## config.mk

```make
export PLATFORM = ihp-sg13g2
export DESIGN_NAME = ex_wb_stage
export DESIGN_NICKNAME = d
export VERILOG_FILES = /design/src/rtl/proc_pkg.sv /design/src/rtl/ex_alu.sv /design/src/rtl/ex_wb_stage.sv
export SDC_FILE = /design/constraint.sdc
export NUM_CORES = 1
export LEC_CHECK = 0
export ABC_AREA = 1
export BUFFER_PORTS_ARGS = -buffer_cell sg13g2_buf_4
export CORE_UTILIZATION = 55
export CTS_CLUSTER_DIAMETER = 120
export DETAILED_ROUTE_END_ITERATION = 8
export PLACE_DENSITY = 0.84
export SKIP_CTS_REPAIR_TIMING = 1
export SLEW_MARGIN = 20
export SYNTH_ARGS = -nofsm -noshare
export SYNTH_HDL_FRONTEND = slang
export SYNTH_SLANG_ARGS = --single-unit
```

## constraint.sdc

```tcl
create_clock -name clk -period 4.1 [get_ports clk]
set_clock_uncertainty 0.1 [all_clocks]
set_input_delay 0.41 -clock clk [delete_from_list [all_inputs] [get_ports clk]]
set_output_delay 0.41 -clock clk [all_outputs]
set_load 0.005 [all_outputs]
```

## src/rtl/proc_pkg.sv

```systemverilog
// Shared datapath widths, ALU opcodes and instruction-field positions for the
// 8-bit pipeline.
package proc_pkg;

  localparam int DATA_W = 8;
  localparam int REG_AW = 3;

  localparam logic ALU_ADD = 1'b0;
  localparam logic ALU_SLL = 1'b1;

  localparam int RW_N_BIT  = 7;
  localparam int ALUOP_BIT = 6;
  localparam int RD_MSB    = 5;
  localparam int RD_LSB    = 3;
  localparam int RS_MSB    = 2;
  localparam int RS_LSB    = 0;

  typedef logic [DATA_W-1:0] data_t;
  typedef logic [REG_AW-1:0] reg_addr_t;

endpackage

```

## src/rtl/ex_alu.sv

```systemverilog
// Combinational ALU: modular add, or logical left shift of A by a small
// immediate shift amount (zero fill).
module ex_alu
  import proc_pkg::*;
#(
  parameter int W  = DATA_W,
  parameter int SW = REG_AW
) (
  input  logic          op_i,
  input  logic [W-1:0]  a_i,
  input  logic [W-1:0]  b_i,
  input  logic [SW-1:0] shamt_i,
  output logic [W-1:0]  result_o
);

  always_comb begin
    result_o = a_i + b_i;
    if (op_i == ALU_SLL) begin
      result_o = a_i << shamt_i;
    end
  end

endmodule

```

## src/rtl/ex_wb_stage.sv

```systemverilog
// Execute / write-back back end: ID/EX and EX/WB registers, ALU, EX forwarding
// and retired-instruction counter. Define EX_FORWARDING_EN to enable forwarding.
module ex_wb_stage
  import proc_pkg::*;
#(
  parameter int DATA_W = proc_pkg::DATA_W,
  parameter int REG_AW = proc_pkg::REG_AW,
  parameter int CNT_W  = 16
) (
  input  logic              clk,
  input  logic              reset,
  input  logic              flush,
  input  logic              id_valid,
  input  logic              id_reg_write,
  input  logic              id_alu_op,
  input  logic [REG_AW-1:0] id_rd,
  input  logic [REG_AW-1:0] id_rs,
  input  logic [DATA_W-1:0] id_read_data_1,
  input  logic [DATA_W-1:0] id_read_data_2,
  output logic              wb_reg_write,
  output logic [REG_AW-1:0] wb_write_reg,
  output logic [DATA_W-1:0] wb_write_data,
  output logic [CNT_W-1:0]  retire_count
);

  logic              idex_valid_q, idex_reg_write_q, idex_alu_op_q;
  logic [REG_AW-1:0] idex_rd_q, idex_rs_q;
  logic [DATA_W-1:0] idex_rd1_q, idex_rd2_q;

  logic              exwb_reg_write_q;
  logic [REG_AW-1:0] exwb_rd_q;
  logic [DATA_W-1:0] exwb_data_q;

  logic [CNT_W-1:0]  retire_q, retire_d;
  logic [DATA_W-1:0] op_a, op_b, alu_result;

`ifdef EX_FORWARDING_EN
  // B only forwards for adds; for shifts the rs field is an immediate.
  always_comb begin
    op_a = idex_rd1_q;
    op_b = idex_rd2_q;
    if (exwb_reg_write_q && (exwb_rd_q == idex_rd_q)) begin
      op_a = exwb_data_q;
    end
    if (exwb_reg_write_q && (exwb_rd_q == idex_rs_q) && (idex_alu_op_q == ALU_ADD)) begin
      op_b = exwb_data_q;
    end
  end
`else
  assign op_a = idex_rd1_q;
  assign op_b = idex_rd2_q;
`endif

  ex_alu #(
    .W  (DATA_W),
    .SW (REG_AW)
  ) u_alu (
    .op_i     (idex_alu_op_q),
    .a_i      (op_a),
    .b_i      (op_b),
    .shamt_i  (idex_rs_q),
    .result_o (alu_result)
  );

  assign retire_d = exwb_reg_write_q ? retire_q + 1'b1 : retire_q;

  always_ff @(posedge clk or negedge reset) begin
    if (!reset) begin
      idex_valid_q     <= 1'b0;
      idex_reg_write_q <= 1'b0;
      idex_alu_op_q    <= 1'b0;
      idex_rd_q        <= '0;
      idex_rs_q        <= '0;
      idex_rd1_q       <= '0;
      idex_rd2_q       <= '0;
      exwb_reg_write_q <= 1'b0;
      exwb_rd_q        <= '0;
      exwb_data_q      <= '0;
      retire_q         <= '0;
    end else begin
      // A flushed slot becomes a bubble that never writes or counts.
      idex_valid_q     <= id_valid & ~flush;
      idex_reg_write_q <= id_reg_write & id_valid & ~flush;
      idex_alu_op_q    <= id_alu_op;
      idex_rd_q        <= id_rd;
      idex_rs_q        <= id_rs;
      idex_rd1_q       <= id_read_data_1;
      idex_rd2_q       <= id_read_data_2;
      exwb_reg_write_q <= idex_reg_write_q & idex_valid_q;
      exwb_rd_q        <= idex_rd_q;
      exwb_data_q      <= alu_result;
      retire_q         <= retire_d;
    end
  end

  assign wb_reg_write  = exwb_reg_write_q;
  assign wb_write_reg  = exwb_rd_q;
  assign wb_write_data = exwb_data_q;
  assign retire_count  = retire_q;

endmodule

```

==> results of run 1 <==
==> metrics by stage <==
step | setup slack (ns) | hold WS [ns]
2_1_floorplan | 2.750 | 0.08358
3_3_place_gp | 2.681 | 0.08432
3_5_place_dp | 2.581 | 0.08587
4_1_cts | 2.582 | 0.09817
5_1_grt | 2.445 | 0.1061
6_report | 2.593 | 0.09632
==> worst max-delay path: cells and delay by family, from the launching register on <==
family | cells | cell delay (ns)
buf+inv | 2 | 0.10
simple gates | 11 | 0.89
compound gates | 1 | 0.07
flops | 1 | 0.24
==> synth_stat cells <==
library cell	n
a21o_1	1
a21oi_1	9
a221oi_1	2
a22oi_1	2
and2_1	3
buf_1	1
dfrbpq_1	53
inv_1	13
inv_2	3
mux2_1	1
nand2_1	32
nand2_2	6
nand2b_1	4
nand3_1	4
nand4_1	1
nor2_1	9
nor2b_1	7
nor2b_2	2
nor3_1	2
nor3_2	2
o21ai_1	18
xnor2_1	9
xor2_1	9
==> worst paths after layout <==
| kind | startpoint | to | slack [ns] | cells past startpoint |
|---|---|---|---|---|
| worst max-delay path | retire_count[0]$_DFFE_PN0P_ | retire_count[14]$_DFFE_PN0P_ | 2.59 | 14 |
| worst min-delay path | idex_rd_q[0]$_DFF_PN0_ | wb_write_reg[0]$_DFF_PN0_ | 0.1 | 0 |
| worst max register to register | retire_count[0]$_DFFE_PN0P_ | retire_count[14]$_DFFE_PN0P_ | 2.59 | 14 |
| worst min register to register | idex_rd_q[0]$_DFF_PN0_ | wb_write_reg[0]$_DFF_PN0_ | 0.1 | 0 |
| max in group asynchronous | reset | wb_write_data[4]$_DFF_PN0_ | 2.89 | 4 |
| min in group asynchronous | reset | wb_write_reg[0]$_DFF_PN0_ | 0.28 | 1 |
==> layer usage <==
layer	part of all wire	wire, µm	up-vias
Metal2	0.59	3482	605
Metal1	-	-	815
Metal5	0	0	-
Metal3	0.40	2355	14
Metal4	0.015	91	0
==> report_power, final <==
group          internal [mW]  switching, mW
sequential             0.730         0.0178
combinational         0.0522         0.0377
clock                 0.0830          0.102
==> area by class of cell <==
cell class	count	area share
Sequential cell	53	0.5298
Multi-Input combinational cell	123	0.2451
Timing Repair Buffer	64	0.1762
Clock buffer	9	0.02666
Inverter	16	0.01888
Clock inverter	3	0.003332
==> layout by cell type (no fill, tap or decap) <==
cell,n
nand2b_1,4
nor3_1,2
inv_2,3
nor3_2,2
nand3_1,4
nand4_1,1
xnor2_1,9
buf_1,9
and2_1,3
o21ai_1,18
a21o_1,1
buf_4,64
nor2b_2,2
inv_1,16
xor2_1,9
a22oi_1,2
a221oi_1,2
mux2_1,1
nand2_1,32
nand2_2,6
a21oi_1,9
nor2_1,9
nor2b_1,7
dfrbpq_1,53
==> cell families after synthesis <==
logic type | count (synthesis)
buffers and inverters | 17
muxes | 1
DFF | 53
and+or+nand+nor | 72
xor gates and xnor gates | 18
AOI/OAI and AO/OA | 32
==> impl_metrics.env, run 1 <==
export IMPL_yosys_area_share_simple=0.1574
export IMPL_ant_nets=0
export IMPL_taps=0
export IMPL_die_y_um=119.2
export IMPL_cts_tree="done"
export IMPL_status="completed"
export IMPL_cp_end_kind="register"
export IMPL_instances_no_fill=268
export IMPL_synth_area_leaders="dfrbpq_1 (67%), nand2_1 (6.0%), o21ai_1 (4.2%)"
export IMPL_rsz0062_at_grt="no"
export IMPL_coreArea_um2=6630
export IMPL_largest_reg_flops=16
export IMPL_use_metal3=0.08996
export IMPL_portBuffers=55
export IMPL_yosys_warnings=1
export IMPL_multi_input_area_um2=1201
export IMPL_finalCriticalPeriod_ns=1.507
export IMPL_h_tree_depth=3
export IMPL_dp_hpwl_um=4814
export IMPL_syn_to_final_growth_pct=25.74
export IMPL_slew_violations=0
export IMPL_yosysTopAreaCell="dfrbpq_1"
export IMPL_synth_top_area_share=0.6662
export IMPL_num_vias=1434
export IMPL_slowest_delay_ns=0.24
export IMPL_drt_wl_total_um=5929
export IMPL_wire_per_inst_um=22.12
export IMPL_synth_xor_area_frac=0.06704
export IMPL_syn_area_per_cell_um2=20.19
export IMPL_drt_iter0_drc=57
export IMPL_worstSkewPairLatency_ns=0.23
export IMPL_use_metal2=0.1634
export IMPL_grt_remaining_overflow=0
export IMPL_synth_nets=221
export IMPL_worst_pin_slew_ns=0.2199
export IMPL_place_inst=256
export IMPL_cp_start_kind="register"
export IMPL_post_drt_via_cell_ratio=5.351
export IMPL_initial_utilization=0.5878
export IMPL_crit_arrival_ns=1.52
export IMPL_regArea_um2=2596
export IMPL_setup_viol=0
export IMPL_max_slew_margin_rel=0.9123
export IMPL_clk_path_buf_depth=2
export IMPL_gp_congestion=0.5242
export IMPL_fmax_ghz=0.6635
export IMPL_tns_ns=0
export IMPL_synth_comb_area_leader="simple AND/OR/NAND/NOR gates"
export IMPL_crit_type="register to register"
export IMPL_grt_busiest_layer="Metal2"
export IMPL_num_rows=21
export IMPL_syn_cell_area_um2=3897
export IMPL_seq_area_frac_synth=0.6662
export IMPL_cts_buffers=9
export IMPL_nFillCells=279
export IMPL_synth_compound_area_frac=0.07913
export IMPL_drt_first_pass_iters=4
export IMPL_path_clk_slew_ns=0.05
export IMPL_die_w_um=119.2
export IMPL_netlist_instances=193
export IMPL_synth_distinct_cells=23
export IMPL_power_mw=1.022
export IMPL_synthMuxAreaShare=0.004656
export IMPL_grt_pass1_vias=1543
export IMPL_peakVddDrop_mv=2.406
export IMPL_cts_sinks=53
export IMPL_path_cells="nand2_2 -> nor3_2 -> nand3_1 -> nor3_2 -> nand2_2 -> inv_2 -> nand2_2 -> nor2b_2 -> nand2_2 -> nor2b_2 -> nand2_1 -> inv_1 -> a21oi_1 -> nor2b_1"
export IMPL_leakagePower_nw=147.0
export IMPL_clock_root_buffer="buf_4"
export IMPL_crit_top_cell="nand2_2"
export IMPL_fin_util=0.7392
export IMPL_dpl_cell_area_um2=4754
export IMPL_drc=0
export IMPL_layout_drive_gt1_share=0.2873
export IMPL_finalHoldViolations=0
export IMPL_worstHoldPathType="register to register"
export IMPL_grt_max_degree=9
export IMPL_finalCritPeriodShare=0.3676
export IMPL_track_usage=0.06110
export IMPL_final_area_um2=4901
export IMPL_die_area_um2=14200
export IMPL_ys_seq_elements=53
export IMPL_drv_cap=0
export IMPL_worstPathRequired_ns=4.11
export IMPL_antenna_found_initial=0
export IMPL_diodes=0
export IMPL_grt_pass1_wl_um=9396
export IMPL_p_per_area_nw_per_um2=208.6
export IMPL_cp_slowest_cell="dfrbpq_1"
export IMPL_finalNetCount=295
export IMPL_drv_fanout=0
export IMPL_metal4_usage=0
export IMPL_ios=56
export IMPL_path_max_fanout=5
No activity file was read; power rests on OpenSTA's default activity.
==> run 2, diff against run 1 <==
--- a/config.mk
+++ b/config.mk
@@ -7,10 +7,10 @@
 export LEC_CHECK = 0
 export ABC_AREA = 1
 export BUFFER_PORTS_ARGS = -buffer_cell sg13g2_buf_4
-export CORE_UTILIZATION = 55
+export CORE_UTILIZATION = 53
 export CTS_CLUSTER_DIAMETER = 120
 export DETAILED_ROUTE_END_ITERATION = 8
-export PLACE_DENSITY = 0.84
+export PLACE_DENSITY = 0.81
 export SKIP_CTS_REPAIR_TIMING = 1
 export SLEW_MARGIN = 20
 export SYNTH_ARGS = -nofsm -noshare
==> constraint.sdc (replaced) <==
create_clock -name clk -period 1.56 [get_ports clk]
set_clock_uncertainty 0.1 [all_clocks]
set_input_delay 0.156 -clock clk [delete_from_list [all_inputs] [get_ports clk]]
set_output_delay 0.156 -clock clk [all_outputs]
set_load 0.005 [all_outputs]
==> run 2 against run 1 <==
Effect of this change:
- clock power grew to 2.6 times the previous value
- critical path type unchanged
- count of clock-buffer cells in the layout unchanged
- critical endpoint is now retire_count[15]$_DFFE_PN0P_
- die area is 2.7% higher
- highest routed layer unchanged
- sequential power rose to 2.6 times the previous value
==> impl_metrics.env, run 2 (synthesis results as in run 1) <==
export IMPL_taps=0
export IMPL_dpl_cell_area_um2=4777
export IMPL_peakVddDrop_mv=4.101
export IMPL_finalCriticalPeriod_ns=1.444
export IMPL_worstSkewPairLatency_ns=0.23
export IMPL_clock_root_buffer="buf_4"
export IMPL_die_y_um=120.8
export IMPL_track_usage=0.06063
export IMPL_cp_slowest_cell="dfrbpq_2"
export IMPL_reg2regPathDepth=12
export IMPL_cts_buffers=9
export IMPL_cts_sinks=53
export IMPL_initial_utilization=0.5485
export IMPL_worstHoldPathType="primary input to async pin"
export IMPL_finalHoldViolations=0
export IMPL_slowest_delay_ns=0.22
export IMPL_fmax_ghz=0.6926
export IMPL_r2r_slack_ns=0.12
export IMPL_fin_ws_ns=0.1162
export IMPL_drv_fanout=0
export IMPL_layout_drive_gt1_share=0.2924
export IMPL_diodes=0
export IMPL_drv_cap=0
export IMPL_grt_pass1_vias=1545
export IMPL_wire_per_inst_um=21.22
export IMPL_cts_tree="done"
export IMPL_die_area_um2=14580
export IMPL_nFillCells=273
export IMPL_drc=0
export IMPL_post_drt_via_cell_ratio=5.203
export IMPL_die_w_um=120.8
export IMPL_portBuffers=55
export IMPL_drt_first_pass_iters=4
export IMPL_ios=56
export IMPL_path_clk_slew_ns=0.05
export IMPL_clk_path_buf_depth=2
export IMPL_h_tree_depth=3
export IMPL_p_per_area_nw_per_um2=505.6
export IMPL_drt_wl_total_um=6387
export IMPL_worstPathRequired_ns=1.57
export IMPL_setup_viol=0
export IMPL_status="completed"
export IMPL_place_worst_setup_slack_ns=0.06820
export IMPL_worst_pin_slew_ns=0.2143
export IMPL_grt_max_degree=9
export IMPL_path_max_fanout=5
export IMPL_rr_endpoint="retire_count[15]$_DFFE_PN0P_"
export IMPL_grt_remaining_overflow=0
export IMPL_cp_end_kind="register"
export IMPL_num_rows=22
export IMPL_max_slew_margin_rel=0.9145
export IMPL_final_common_cell="buf_4"
export IMPL_finalCritPeriodShare=0.9255
export IMPL_coreArea_um2=7105
export IMPL_fin_util=0.7605
export IMPL_path_cells="nand2_2 -> nor3_2 -> nand3_1 -> nor3_2 -> nand2_2 -> inv_2 -> nand2_2 -> nor2b_2 -> nand2_2 -> nor2b_2 -> nand4_1 -> xnor2_1"
export IMPL_gp_congestion=0.5107
export IMPL_leakagePower_nw=155.8
export IMPL_crit_arrival_ns=1.46
export IMPL_num_vias=1566
export IMPL_final_area_um2=5403
export IMPL_slew_violations=0
export IMPL_ant_nets=0
export IMPL_finalNetCount=328
export IMPL_layout_common_cells="buf_4 (64), dfrbpq_1 (47), nand2_1 (29), dlygate4sd3_1 (26), o21ai_1 (18)"
export IMPL_antenna_found_initial=0
export IMPL_largest_reg_flops=16
export IMPL_dp_hpwl_um=4679
export IMPL_r2r_start="retire_count[0]$_DFFE_PN0P_"
export IMPL_grt_pass1_wl_um=9568
export IMPL_crit_type="register to register"
export IMPL_crit_top_cell="nand2_2"
export IMPL_syn_to_final_growth_pct=38.64
export IMPL_cp_start_kind="register"
export IMPL_drt_iter0_drc=74
==> run 2: critical path, delay by kind of cell (launching register included) <==
family / cells / cell delay (ns)
AND/OR/NAND/NOR: 10 / 0.86
flip-flops: 1 / 0.22
XOR/XNOR: 1 / 0.12
buffers and inverters: 1 / 0.04
==> run 2: where the power goes <==
| part | internal (mW) | switching [mW] |
|---|---|---|
| Sequential | 1.93 | 0.0454 |
| Clock | 0.218 | 0.261 |
| Combinational | 0.175 | 0.106 |
| Total | 2.32 | 0.412 |
==> run 2: worst max-delay path by stage <==
stage	startpoint	cells past startpoint	slack, ns	to
after global routing	retire_count[0]$_DFFE_PN0P_	12	-0.008	retire_count[15]$_DFFE_PN0P_
after floorplan	retire_count[0]$_DFFE_PN0P_	12	0.21	retire_count[15]$_DFFE_PN0P_
after CTS	retire_count[0]$_DFFE_PN0P_	12	0.06	retire_count[15]$_DFFE_PN0P_
after global placement	retire_count[0]$_DFFE_PN0P_	12	0.16	retire_count[15]$_DFFE_PN0P_
final	retire_count[0]$_DFFE_PN0P_	12	0.12	retire_count[15]$_DFFE_PN0P_
after detailed placement	retire_count[0]$_DFFE_PN0P_	12	0.07	retire_count[15]$_DFFE_PN0P_
==> run 2: area by class of cell <==
| type | count | area [µm²] | area share |
|---|---|---|---|
| Multi-Input combinational cell | 123 | 1216 | 0.2250 |
| Sequential cell | 53 | 2607 | 0.4825 |
| Inverter | 16 | 92.53 | 0.01713 |
| Timing Repair Buffer | 97 | 1341 | 0.2482 |
| Clock buffer | 9 | 130.6 | 0.02418 |
| Clock inverter | 3 | 16.33 | 0.003022 |
==> run 2: metrics by stage <==
stage	hold WS, ns	power [mW]	setup TNS, ns	std cells
finish	0.03322	2.732	0	301
global route	0.01028	2.839	-0.007877	301
CTS	-0.1014	2.702	0	271
detailed placement	0.08532	2.225	0	259
global placement	0.08391	2.218	0	259
floorplan	0.08358	2.069	0	193
==> run 2: layer usage <==
layer   vias up  GRT usage  wire, µm
Metal5        -          0         0
Metal4        0          0       101
Metal3       19    0.09469      2589
Metal2      661     0.1547      3697
Metal1      886          -         -
